--- src/rtl/sat_narrow_skid_pkg.sv ---
// ==== sat_narrow_skid_pkg : skid state encodings and width check ====
// ==== rev 1.0                                                     ====
`default_nettype none

package sat_narrow_skid_pkg;

  localparam logic [1:0] SKID_EMPTY = 2'd0;
  localparam logic [1:0] SKID_ONE   = 2'd1;
  localparam logic [1:0] SKID_FULL  = 2'd2;

  // True when the narrowing geometry is legal: 0 <= nbits < din, 1 <= dout <= din-nbits.
  function automatic bit sat_narrow_f(input int din, input int nbits, input int dout);
    return (nbits >= 0) && (nbits < din) && (dout >= 1) && (dout <= din - nbits);
  endfunction

endpackage

`default_nettype wire

--- src/rtl/sat_narrow_skid_sat_narrow.sv ---
// ==== sat_narrow : combinational saturate of W-bit word to DOUT bits ====
// ==== rev 1.0                                                        ====
`default_nettype none

module sat_narrow #(
  parameter int W      = 12,
  parameter int DOUT   = 8,
  parameter bit SIGNED = 1'b1
) (
  input  logic [W-1:0]    w,
  output logic [DOUT-1:0] dout,
  output logic            sat
);

  generate
    if (SIGNED) begin : g_signed
      localparam logic [DOUT-1:0] SMIN = DOUT'(1) << (DOUT - 1);
      logic [W-DOUT:0] hi;
      assign hi = w[W-1:DOUT-1];
      always_comb begin
        sat  = !((&hi) || !(|hi));
        dout = sat ? (w[W-1] ? SMIN : ~SMIN) : w[DOUT-1:0];
      end
    end else begin : g_unsigned
      if (W == DOUT) begin : g_uns_full
        assign sat  = 1'b0;
        assign dout = w;
      end else begin : g_uns_wide
        always_comb begin
          sat  = |w[W-1:DOUT];
          dout = sat ? {DOUT{1'b1}} : w[DOUT-1:0];
        end
      end
    end
  endgenerate

endmodule

`default_nettype wire

--- src/rtl/sat_narrow_skid.sv ---
// ==== sat_narrow_skid : drop LSBs, saturate, register behind 2-entry skid ====
// ==== rev 1.0                                                            ====
`default_nettype none

module sat_narrow_skid
  import sat_narrow_skid_pkg::*;
#(
  parameter int DIN    = 16,
  parameter int NBITS  = 4,
  parameter int DOUT   = 8,
  parameter bit SIGNED = 1'b1,
  parameter int CNTW   = 16
) (
  input  logic            clk,
  input  logic            rst,
  input  logic            din_valid,
  output logic            din_ready,
  input  logic [DIN-1:0]  din_data,
  output logic            dout_valid,
  input  logic            dout_ready,
  output logic [DOUT-1:0] dout_data,
  output logic            dout_sat,
  input  logic            sat_clr,
  output logic [CNTW-1:0] sat_cnt
);

  localparam int W = DIN - NBITS;

  generate
    if (!sat_narrow_f(DIN, NBITS, DOUT)) begin : g_bad_width
      $error("sat_narrow_skid: illegal DIN/NBITS/DOUT combination");
    end
    if (NBITS > 0) begin : g_lsbs
      logic unused_lsbs;
      assign unused_lsbs = ^din_data[NBITS-1:0];
    end
  endgenerate

  logic [1:0]      state_q, state_d;
  logic [DOUT-1:0] main_data_q, main_data_d, skid_data_q, skid_data_d;
  logic            main_sat_q, main_sat_d, skid_sat_q, skid_sat_d;
  logic [CNTW-1:0] cnt_q, cnt_d;
  logic [DOUT-1:0] nar_data;
  logic            nar_sat;
  logic            accept, drain;

  sat_narrow #(.W(W), .DOUT(DOUT), .SIGNED(SIGNED)) u_sat_narrow (
    .w    (din_data[DIN-1:NBITS]),
    .dout (nar_data),
    .sat  (nar_sat)
  );

  assign din_ready  = (state_q != SKID_FULL);
  assign dout_valid = (state_q != SKID_EMPTY);
  assign dout_data  = main_data_q;
  assign dout_sat   = main_sat_q;
  assign sat_cnt    = cnt_q;
  assign accept     = din_valid && din_ready;
  assign drain      = dout_valid && dout_ready;

  always_comb begin
    state_d     = state_q;
    main_data_d = main_data_q;
    main_sat_d  = main_sat_q;
    skid_data_d = skid_data_q;
    skid_sat_d  = skid_sat_q;
    case (state_q)
      SKID_EMPTY: begin
        if (accept) begin
          main_data_d = nar_data;
          main_sat_d  = nar_sat;
          state_d     = SKID_ONE;
        end
      end
      SKID_ONE: begin
        if (accept && drain) begin
          main_data_d = nar_data;
          main_sat_d  = nar_sat;
        end else if (accept) begin
          skid_data_d = nar_data;
          skid_sat_d  = nar_sat;
          state_d     = SKID_FULL;
        end else if (drain) begin
          state_d = SKID_EMPTY;
        end
      end
      SKID_FULL: begin
        if (drain) begin
          main_data_d = skid_data_q;
          main_sat_d  = skid_sat_q;
          state_d     = SKID_ONE;
        end
      end
      default: state_d = SKID_EMPTY;
    endcase
  end

  // Counted at acceptance; clear wins over a same-cycle increment, and the count sticks at max.
  always_comb begin
    cnt_d = cnt_q;
    if (sat_clr) begin
      cnt_d = '0;
    end else if (accept && nar_sat && (cnt_q != {CNTW{1'b1}})) begin
      cnt_d = cnt_q + CNTW'(1);
    end
  end

  always_ff @(posedge clk or negedge rst) begin
    if (!rst) begin
      state_q     <= SKID_EMPTY;
      main_data_q <= '0;
      main_sat_q  <= 1'b0;
      skid_data_q <= '0;
      skid_sat_q  <= 1'b0;
      cnt_q       <= '0;
    end else begin
      state_q     <= state_d;
      main_data_q <= main_data_d;
      main_sat_q  <= main_sat_d;
      skid_data_q <= skid_data_d;
      skid_sat_q  <= skid_sat_d;
      cnt_q       <= cnt_d;
    end
  end

endmodule

`default_nettype wire
--- config.mk ---
export PLATFORM = asap7
export DESIGN_NAME = sat_narrow_skid
export DESIGN_NICKNAME = d
export VERILOG_FILES = /design/src/rtl/sat_narrow_skid_pkg.sv /design/src/rtl/sat_narrow_skid_sat_narrow.sv /design/src/rtl/sat_narrow_skid.sv
export SDC_FILE = /design/constraint.sdc
export NUM_CORES = 1
export LEC_CHECK = 0
export BUFFER_PORTS_ARGS = -buffer_cell BUFx2_ASAP7_75t_R
export CAP_MARGIN = 5
export CORE_MARGIN = 1
export CORE_UTILIZATION = 50
export CORNER = WC
export DETAILED_ROUTE_END_ITERATION = 12
export PLACE_DENSITY = 0.71
export SYNTH_ARGS = -nofsm -noshare
export SYNTH_HDL_FRONTEND = slang
export SYNTH_SLANG_ARGS = --single-unit
--- constraint.sdc ---
# times in ps, capacitances in fF
create_clock -name clk -period 810 [get_ports clk]
set_input_delay 121.5 -clock clk [delete_from_list [all_inputs] [get_ports clk]]
set_output_delay 121.5 -clock clk [all_outputs]
set_load 2 [all_outputs]
# == After elaboration in Yosys (flattened, before gate mapping) ==
# Cells that the tools add are included.
# word_totals
out_inout_bits,27
in_bits,21
regBits,36
word_cells,52
# op_classes
bitwise_logic,1
n_eq_ne,9
muxes,18
n_reduce_logical,17
add_sub_neg,1
# op_table
cell,count
2-to-1 mux 8 bit,5
2-to-1 mux 16 bit,2
one-hot mux 8 bit (3 select lines),1
"adder 16 x 1 -> 16 bit, second input constant",1
"!= test 16 bit, second input constant",1
2-to-1 mux 2 bit,5
"!= test 2 bit, second input constant",5
AND reduction 4 bit,2
one-hot mux 2 bit (3 select lines),1
logical AND 1 bit,5
AND reduction 5 bit,1
OR reduction 5 bit,1
nonzero test 2 bit,2
2-to-1 mux 1 bit,3
"!= test 3 bit, second input constant",1
one-hot mux 1 bit (3 select lines),1
AND reduction 3 bit,1
nonzero test 3 bit,1
"equality test 2 x 1 -> 1 bit, second input constant",1
"equality test 2 bit, second input constant",1
zero test 1 bit,2
zero test 2 bit,1
logical OR 1 bit,1
inverter 1 bit,1

# == Longest topological paths before layout ==
# Gate-level depths: netlist (run 1).
# logic_depth
word_depth,8
depth_mapped,7
ltp_nobuf,6

# == Hierarchy ==
# A second synthesis (run 1) with hierarchy kept.
# unflattened
cells_unflattened,232
hier_area_um2,31.070
# modules_own_cells
module,seq_area_each_um2,instances,cells_each,area_per_inst_um2
sat_narrow_skid,13.647,1,201,28.300
sat_narrow,0.000,1,31,2.770

# == Least setup slack after synthesis (run 1) ==
# OpenSTA, ideal clock, no wires.
# synth_path
path_type,in2reg
start,in din_data[12]
end,"reg cnt_q[8], in the netlist sat_cnt[8]"
path_stages,7
setup_ps,35.5
t_required_ps,774.5
slack_ps,370.4
path_buffers,2
arrival_time_ps,404.2
cell_sequence,AND4x1 > OR2x2 > BUFx2 > AOI221x1 > BUFx4f > NAND2x1 > AND3x1
# synth_via
elab_chain_len,7
elab_cells_between_ends,8
cone_classes,8 x reduce/logical
# synth_lines
item,line,source
"start, declared",sat_narrow_skid.sv:18,"input logic [DIN-1:0] din_data,"
OR reduction 5 bit,sat_narrow_skid_sat_narrow.sv:21,sat = !((&hi) || !(|hi));
zero test 1 bit,sat_narrow_skid_sat_narrow.sv:21,
logical OR 1 bit (*),sat_narrow_skid_sat_narrow.sv:21,
zero test 1 bit (*),sat_narrow_skid_sat_narrow.sv:21,
logical AND 1 bit (*) (2 in series),sat_narrow_skid.sv:103,end else if (accept && nar_sat && (cnt_q != {CNTW{1'b1}})) begin
nonzero test 2 bit (no line) (*),--,
"end signal, assigned",sat_narrow_skid.sv:122,cnt_q <= cnt_d;
"end, declared",sat_narrow_skid.sv:42,"logic [CNTW-1:0] cnt_q, cnt_d;"
# Mark *: on every way between the ends. The rest lies on a longest branch, timed or not.
# A chain may end at the register's enable or synchronous reset.

# == Final worst setup path (run 1) ==
# layout_path
start,reg state_q[1]
end,out din_ready
# layout_via
elab_chain_len,1
# layout_lines
item,line,source
"start, declared",sat_narrow_skid.sv:39,"logic [1:0] state_q, state_d;"
"start signal, assigned",sat_narrow_skid.sv:117,state_q <= state_d;
!= test 2 bit,sat_narrow_skid.sv:53,assign din_ready = (state_q != SKID_FULL);
"end, declared",sat_narrow_skid.sv:17,"output logic din_ready,"
# No other way between the ends.

==> impl_metrics.py, run 1 <==
metrics = {
    "routing": {
        "wl_m4_um": 51,
        "vias": 2165,
        "wl_m2_um": 216,
        "wl_per_cell_um": 1.61,
        "drc": 0,
        "wl_m3_um": 263,
        "drtPass1Iterations": 4,
        "viasPerCell": 6.35,
        "drtAntennaViolNets": 0,
        "drtIter0Drc": 43,
        "finalWirelength_um": 550,
    },
    "final_layout": {
        "drive_gt1_share_pct": 33.0,
        "num-nets-final": 305,
        "n_fill_cell": 351,
        "post-route-util_pct": 61.7,
        "antenna-diode-count": 0,
        "multi_input_area_um2": 13.3,
        "register_area_um2": 13.6,
        "area_delta_synth_final_pct": 20.0,
    },
    "timing": {
        "holdWs_ps": 54.6,
        "skew_ps": 7.99,
        "worst_slew_pin_slew_ps": 236,
        "clock.fmax_mhz": 1850,
        "maxSlewViolCount": 0,
        "setup_viol": 0,
        "slew_headroom_pct": 26.4,
        "rsz0062_at_grt": "false",
        "hold_violations": 0,
        "fin_setup_tns_ps": 0,
        "min_period_ps": 541,
        "timing.final.crit_share_pct": 66.8,
    },
    "logic_synthesis": {
        "ys_seq_area_share_pct": 46.2,
        "yosysUniqueCellTypes": 31,
        "yosys_warnings": 1,
        "synth_area_um2": 29.6,
        "synth_cells": 211,
        "syn_area_per_cell_um2": 0.140,
        "synth_seq_cells": 36,
    },
    "power_and_ir_drop": {
        "swShare_pct": 33.9,
        "p_switching_uw": 34.8,
        "peakVddDrop_mv": 0.825,
        "p_leak_nw": 329,
        "p_int_uw": 67.5,
        "pwr-share-clk_pct": 22.5,
        "power_density_nw_per_um2": 2890,
        "power_uw": 103,
        "p_seq_share_pct": 46.2,
        "combPwrFrac_pct": 31.3,
    },
    "cts": {
        "clkSlewWorstSetupHoldPaths_ps": 52,
        "numCtsBuffers": 5,
        "holdBufCountCts": 0,
        "cts_root_buffer": "BUFx2",
        "post_cts_resized": 0,
        "cts_tree": "done",
        "cts.sinks": 36,
        "h-tree-depth": 2,
        "cts_setup_buffers": 0,
        "clock_latency_ps": 78,
        "cts_buffer_depth": 2,
    },
    "setup_path": {
        "start_kind": "register",
        "crit_type": "register to output pin",
        "path_buf_inv": 3,
        "crit_top_cell": "INVx1",
        "path_delay_family": "buffers and inverters",
        "startpoint": "state_q[1]$_DFFE_PN0P_",
        "cp.arrival_ps": 420,
        "worst-path-max-fanout": 17,
        "crit_path_end_kind": "output pin",
        "reg2reg_from": "sat_cnt[0]$_DFFE_PN0P_",
        "cpMaxStageDelayCell": "DFFASRHQNx1",
        "critPathMaxStageDelay_ps": 116,
        "worstPathRequired_ps": 689,
        "path_cells": "INVx1, AND2x2, INVx1, BUFx2",
    },
    "die": {
        "ios": 48,
        "die_h_um": 9.69,
        "start_util_pct": 51.4,
        "die-area_um2": 93.9,
        "die_w_um": 9.69,
        "fp-row-count": 28,
        "core_area_um2": 57.6,
    },
    "grt": {
        "grt_pass1_vias": 1989,
        "grt_max_degree": 37,
        "grt_pass1_wl_um": 894,
        "track_usage_pct": 7.24,
        "grt_overflow": 0,
    },
    "outcome": {
        "status": "complete, no violations",
    },
    "hold_path": {
        "min_path_type": "primary input to register",
        "min_from": "sat_clr",
    },
    "job": {
        "cap_violations": 0,
    },
    "place": {
        "place.port_buffers": 43,
        "post-dp-hpwl_um": 408,
        "gp_congestion": 0.538,
    },
}
==> sequential cells by signal, summed over array words and instances, names as in the netlist <==
| signal | cells |
|---|---|
| sat_cnt | 16 |
| skid_data_q | 8 |
| dout_sat | 1 |
| state_q | 2 |
| skid_sat_q | 1 |
| dout_data | 8 |
==> synthesized netlist by cell type, drive strengths merged <==
cell type,count,area (um^2)
AO221,1,0.160
OR4,9,0.962
AND4,2,0.204
AOI22,1,0.146
OAI21,3,0.350
AO21,25,2.19
OA21,9,0.919
AO22,2,0.262
XNOR2,1,0.175
DFFASRHQN,36,13.6
OA211,14,1.63
AOI211,3,0.525
TIEHI,1,0.0437
AND2,7,0.612
AND3,8,0.700
AOI221,1,0.204
AOI21,4,0.467
OR5,1,0.117
NAND2,21,1.84
OR2,4,0.379
BUF,13,1.14
INV,32,1.40
OR3,4,0.365
NOR2,7,0.671
AO31,2,0.467
==> final cells by class <==
cell class	count	area share [%]
sequential	36	38.5
inverter	32	3.94
tap	56	4.60
timing repair buffer	44	9.04
clock buffer	8	1.93
tie	36	4.44
multi-input combinational	129	37.6
==> metrics by stage <==
| stage | worst slack (ps) | area (um^2) | cells |
|---|---|---|---|
| 2_1_floorplan | 370 | 31.1 | 246 |
| 3_3_place_gp | 266 | 34.8 | 333 |
| 3_5_place_dp | 263 | 34.8 | 333 |
| 4_1_cts | 265 | 35.5 | 341 |
| 5_1_grt | 248 | 35.5 | 341 |
| 6_report | 269 | 35.5 | 341 |
==> cells by family after synthesis <==
kind of cell | Yosys count | share of synthesized area [%]
XOR/XNOR | 1 | 0.592
other | 1 | 0.148
flip-flops | 36 | 46.2
AO/OA/AOI/OAI | 65 | 24.8
AND/OR/NAND/NOR | 63 | 19.8
buffers and inverters | 45 | 8.58
==> power by group through the flow <==
| stage | registers [mW] | clock network, mW | logic (mW) |
|---|---|---|---|
| finish | 0.0474 | 0.0231 | 0.0321 |
| global route | 0.0478 | 0.0245 | 0.0338 |
| CTS | 0.0474 | 0.0232 | 0.0323 |
| detailed placement | 0.0485 | 0 | 0.0321 |
| global placement | 0.0482 | 0 | 0.0318 |
| floorplan | 0.0473 | 0 | 0.0250 |
==> path summary, 6_finish.rpt <==
kind                                               to  slack, ps  cells after the start
min reg2reg                  dout_data[7]$_DFFE_PN0P_         85                      1
min in group asynchronous      sat_cnt[6]$_DFFE_PN0P_         81                      1
min                           sat_cnt[15]$_DFFE_PN0P_         55                      2
max reg2reg                    sat_cnt[2]$_DFFE_PN0P_        270                      6
max                                         din_ready        269                      4
max in group asynchronous  skid_data_q[4]$_DFFE_PN0P_        672                      1
==> routing by layer <==
metal	track usage, %	share of wire [%]
M2	16.2	39
M3	13.8	48
M4	2.99	9.3
M5	2.59	3.6
M6	0	0
M7	0	0
==> cell usage in the layout (no fill, tap or decap) <==
cell type    netlist  layout
OR3x2              1       1
NOR2x1             6       6
AO22x1             2       2
XNOR2x1            1       1
NAND2x1           21      21
AND3x1             8       8
AOI221x1           1       1
AO221x2            1       1
AOI211x1           3       3
AO31x2             2       2
OR4x2              3       3
OR2x2              3       3
OR5x1              1       1
NOR2x2             1       1
AND2x2             7       7
AOI21x1            4       4
OR3x1              3       3
BUFx8              0       1
INVx1             32      32
OR2x4              1       1
DFFASRHQNx1       36      36
OA211x2           14      14
AND4x1             2       2
AOI22x1            1       1
OAI21x1            3       3
TIEHIx1            1      36
BUFx2             10      51
OR4x1              6       6
OA21x2             9       9
AO21x1            25      25
No activity file was read; power rests on OpenSTA's default activity.
==> run 2, diff against run 1 <==
clock period = 540 ps   (was 810 ps; I/O delays follow)
==> run 2 against run 1 <==
Compared with the run above:
- sequential share of layout area down 0.11 points
- die area unchanged
- combinational power up 49%
- first-iteration DRC count unchanged
- clock power up 54%
- setup slack worse by 220 ps
- design area up 0.29%
- final cell count up 0.29%
- global-route usage down 0.28 points
==> impl_metrics.py, run 2 (synthesis gave the netlist of run 1 again) <==
metrics = {
    "setup_path": {
        "worst-path-max-fanout": 17,
        "cp.arrival_ps": 414,
        "critPathMaxStageDelay_ps": 115,
        "cpMaxStageDelayCell": "DFFASRHQNx1",
        "crit_path_end_kind": "output pin",
        "r2r_slack_ps": 80,
        "path_cells": "INVx1, AND2x2, INVx1, BUFx2",
        "start_kind": "register",
        "crit_top_cell": "INVx1",
        "worstPathRequired_ps": 459,
        "crit_type": "register to output pin",
    },
    "grt": {
        "grt_pass1_vias": 2014,
        "grt_overflow": 0,
        "track_usage_pct": 6.96,
        "grt_max_degree": 37,
        "grt_pass1_wl_um": 873,
    },
    "final_layout": {
        "largest_reg_flops": 16,
        "drive_gt1_share_pct": 33.2,
        "final_cell_mix": "BUFx2, DFFASRHQNx1, TIEHIx1",
        "num-nets-final": 306,
        "antenna-diode-count": 0,
        "n_fill_cell": 353,
        "final_common_cell": "BUFx2",
        "area_delta_synth_final_pct": 20.4,
        "post-route-util_pct": 61.8,
        "instances_no_fill": 342,
    },
    "timing": {
        "slew_headroom_pct": 26.0,
        "fin_setup_tns_ps": 0,
        "worst_slew_pin_slew_ps": 237,
        "clock.fmax_mhz": 2020,
        "skew_ps": 9.87,
        "setup_viol": 0,
        "timing.final.crit_share_pct": 91.6,
        "hold_violations": 0,
        "layout_setup_ws_ps": 45.5,
        "rsz0062_at_grt": "false",
        "min_period_ps": 495,
        "maxSlewViolCount": 0,
    },
    "cts": {
        "cts_tree": "done",
        "cts_root_buffer": "BUFx2",
        "numCtsBuffers": 5,
        "clkSlewWorstSetupHoldPaths_ps": 56,
        "post_cts_resized": 0,
        "cts.sinks": 36,
        "h-tree-depth": 2,
        "cts_setup_buffers": 0,
        "clock_latency_ps": 79,
        "holdBufCountCts": 0,
        "cts_buffer_depth": 2,
    },
    "place": {
        "pre_cts_ws_ps": 82.6,
        "gp_congestion": 0.563,
        "post-dp-hpwl_um": 389,
        "dp_cells": 334,
        "place.port_buffers": 43,
    },
    "power_and_ir_drop": {
        "power_density_nw_per_um2": 4330,
        "peakVddDrop_mv": 1.32,
        "power_uw": 154,
        "p_leak_nw": 331,
    },
    "hold_path": {
        "min_path_type": "primary input to register",
    },
    "die": {
        "ios": 48,
        "fp-row-count": 28,
        "die_h_um": 9.69,
        "start_util_pct": 51.4,
        "die_w_um": 9.69,
        "die-area_um2": 93.9,
        "core_area_um2": 57.6,
    },
    "routing": {
        "finalWirelength_um": 520,
        "drtAntennaViolNets": 0,
        "drtIter0Drc": 43,
        "vias": 2139,
        "drtPass1Iterations": 4,
        "viasPerCell": 6.25,
        "drc": 0,
        "wl_per_cell_um": 1.52,
    },
    "job": {
        "cap_violations": 0,
    },
    "outcome": {
        "status": "complete, no violations",
    },
}
run 2: changes by cell type in the layout (fill, tap and decap cells not counted):
cell and change:
BUFx10 +1, BUFx8 -1, INVx3 +1
run 2: final cells by class:
class,instances,area (um^2),share of cell area (%)
Timing Repair Buffer,45,3.28,9.22
Tie cell,36,1.57,4.42
Tap cell,56,1.63,4.59
Sequential cell,36,13.6,38.3
Inverter,32,1.40,3.93
Clock inverter,1,0.0729,0.205
Multi-Input combinational cell,129,13.3,37.5
Clock buffer,7,0.642,1.80
run 2: power by group:
part           internal (mW)  switching (mW)  leakage, nW
combinational         0.0231          0.0245          239
sequential            0.0632         0.00752         80.6
clock                 0.0155          0.0200         11.0
run 2: final timing paths:
check,startpoint,end,cells past startpoint
hold / removal,sat_clr,sat_cnt[4]$_DFFE_PN0P_,2
min in group asynchronous,rst,sat_cnt[4]$_DFFE_PN0P_,1
setup reg to reg,sat_cnt[0]$_DFFE_PN0P_,sat_cnt[11]$_DFFE_PN0P_,5
setup / recovery,state_q[1]$_DFFE_PN0P_,din_ready,4
max in group asynchronous,rst,dout_data[7]$_DFFE_PN0P_,1
hold reg to reg,dout_data[7]$_DFFE_PN0P_,dout_data[7]$_DFFE_PN0P_,1
run 2: stage by stage:
stage | cell area (um^2) | hold slack, ps
finish | 35.6 | 14.8
global route | 35.6 | 10.4
CTS | 35.6 | 16.8
detailed placement | 34.9 | 84.7
global placement | 34.9 | 83.9
floorplan | 31.1 | 52.8
run 2: critical path, delay by kind of cell (launching register included):
kind	cells	cell delay, ps
flip-flops	1	115
AND/OR/NAND/NOR	1	86
buffers and inverters	3	136
run 2: routing by layer:
layer  vias up  global-route usage [%]  wire length, um  share of wire [%]
M7           -                       0                0                  0
M6           0                       0                0                  0
M5           0                    1.93               16                3.1
M4          28                    2.57               43                8.3
M3         121                    13.1              244                 47
M2        1165                    16.5              216                 42
M1         825                       -                -                  -
==> run 3, diff against run 2 <==
CORE_MARGIN = unset   (was 1)
HOLD_SLACK_MARGIN = 15.0   (was unset)
==> run 3 against run 2 <==
Compared with the run above:
- sequential share of layout area is 0.078 points lower
- die area stayed put
- sequential cell count stayed put
- sequential power hardly changed
- fmax hardly changed
- via count is 0.28% higher
- critical path depth stayed put
- non-clock buffer count is 1 higher
- critical path type unchanged
==> impl_metrics.py, run 3 (synthesis gave the netlist of run 1 again) <==
metrics = {
    "outcome": {
        "status": "complete, no violations",
    },
    "timing": {
        "worst_slew_pin_slew_ps": 236,
        "fin_setup_tns_ps": 0,
        "slew_headroom_pct": 26.2,
        "skew_ps": 9.37,
        "rsz0062_at_grt": "false",
        "hold_violations": 0,
        "holdWs_ps": 21.8,
        "clock.fmax_mhz": 2020,
        "maxSlewViolCount": 0,
        "setup_viol": 0,
        "layout_setup_ws_ps": 45.9,
        "timing.final.crit_share_pct": 91.5,
        "min_period_ps": 494,
    },
    "power_and_ir_drop": {
        "power_density_nw_per_um2": 4320,
        "power_uw": 154,
        "peakVddDrop_mv": 1.32,
        "p_leak_nw": 332,
    },
    "cts": {
        "cts_setup_buffers": 0,
        "clkSlewWorstSetupHoldPaths_ps": 48,
        "cts.sinks": 36,
        "cts_tree": "done",
        "clock_latency_ps": 78,
        "holdBufCountCts": 0,
        "post_cts_resized": 0,
        "numCtsBuffers": 5,
        "cts_root_buffer": "BUFx2",
        "h-tree-depth": 2,
        "cts_buffer_depth": 2,
    },
    "die": {
        "fp-row-count": 28,
        "start_util_pct": 51.4,
        "core_area_um2": 57.6,
        "die_w_um": 9.69,
        "die_h_um": 9.69,
        "ios": 48,
        "die-area_um2": 93.9,
    },
    "routing": {
        "wl_per_cell_um": 1.51,
        "drtAntennaViolNets": 0,
        "wl_m2_um": 211,
        "wl_m4_um": 46,
        "wl_m3_um": 244,
        "finalWirelength_um": 519,
        "vias": 2145,
        "drtPass1Iterations": 4,
        "drtIter0Drc": 42,
        "drc": 0,
        "viasPerCell": 6.25,
    },
    "grt": {
        "grt_max_degree": 37,
        "grt_pass1_wl_um": 873,
        "track_usage_pct": 6.96,
        "grt_pass1_vias": 2014,
        "grt_overflow": 0,
    },
    "hold_path": {
        "min_from": "dout_ready",
        "hold_path_depth": 2,
        "hold_end": "state_q[1]$_DFFE_PN0P_",
        "min_path_type": "primary input to register",
    },
    "place": {
        "post-dp-hpwl_um": 389,
        "gp_congestion": 0.563,
        "place.port_buffers": 43,
        "pre_cts_ws_ps": 82.6,
    },
    "setup_path": {
        "r2r_slack_ps": 80,
        "worst-path-max-fanout": 17,
        "crit_path_end_kind": "output pin",
        "r2r_end": "sat_cnt[11]$_DFFE_PN0P_",
        "crit_type": "register to output pin",
        "worstRegToRegCells": 5,
        "reg2reg_from": "sat_cnt[0]$_DFFE_PN0P_",
        "cp.arrival_ps": 413,
        "start_kind": "register",
        "worstPathRequired_ps": 459,
    },
    "final_layout": {
        "drive_gt1_share_pct": 33.4,
        "post-route-util_pct": 62.0,
        "largest_reg_flops": 16,
        "num-nets-final": 307,
        "antenna-diode-count": 0,
        "area_delta_synth_final_pct": 20.6,
        "final_cell_mix": "BUFx2, DFFASRHQNx1, TIEHIx1",
        "final_common_cell": "BUFx2",
    },
    "job": {
        "cap_violations": 0,
    },
}
## run 3: metrics by stage
| step | cells | area [um^2] |
|---|---|---|
| floorplan | 246 | 31.1 |
| global placement | 334 | 34.9 |
| detailed placement | 334 | 34.9 |
| CTS | 342 | 35.6 |
| global route | 343 | 35.7 |
| finish | 343 | 35.7 |
## run 3: how the worst max path moves through the flow
stage | slack (ps) | depth (start not counted) | from | endpoint
2_1_floorplan | 103 | 6 | sat_cnt[0]$_DFFE_PN0P_ | sat_cnt[7]$_DFFE_PN0P_
3_3_place_gp | 85 | 6 | sat_cnt[0]$_DFFE_PN0P_ | sat_cnt[5]$_DFFE_PN0P_
3_5_place_dp | 83 | 6 | sat_cnt[0]$_DFFE_PN0P_ | sat_cnt[5]$_DFFE_PN0P_
4_1_cts | 41 | 4 | state_q[1]$_DFFE_PN0P_ | din_ready
5_1_grt | 18 | 4 | state_q[1]$_DFFE_PN0P_ | din_ready
6_report | 46 | 4 | state_q[1]$_DFFE_PN0P_ | din_ready
## run 3: worst max-delay path, cell delays in order, from the launching register on
cell and delay, ps:
DFFASRHQNx1 115, INVx1 50, AND2x2 86, INVx1 42, BUFx2 44
## run 3: layout make-up
type / count / area (um^2)
Fill cell: 351 / 21.9
Sequential cell: 36 / 13.6
Multi-Input combinational cell: 129 / 13.3
Timing Repair Buffer: 46 / 3.35
Tap cell: 56 / 1.63
Tie cell: 36 / 1.57
Inverter: 32 / 1.40
Clock buffer: 7 / 0.642
Clock inverter: 1 / 0.0729
## run 3: metal layers
| metal | GRT usage [%] | up-vias | part of all wire [%] |
|---|---|---|---|
| M7 | 0 | - | 0 |
| M6 | 0 | 0 | 0 |
| M5 | 1.93 | 0 | 3.1 |
| M4 | 2.57 | 32 | 8.9 |
| M3 | 13.1 | 132 | 47 |
| M2 | 16.5 | 1154 | 41 |
| M1 | - | 827 | - |
## run 3: where the power goes
group	internal (mW)	switching, mW
Clock	0.0155	0.0199
Sequential	0.0632	0.00753
Combinational	0.0232	0.0245
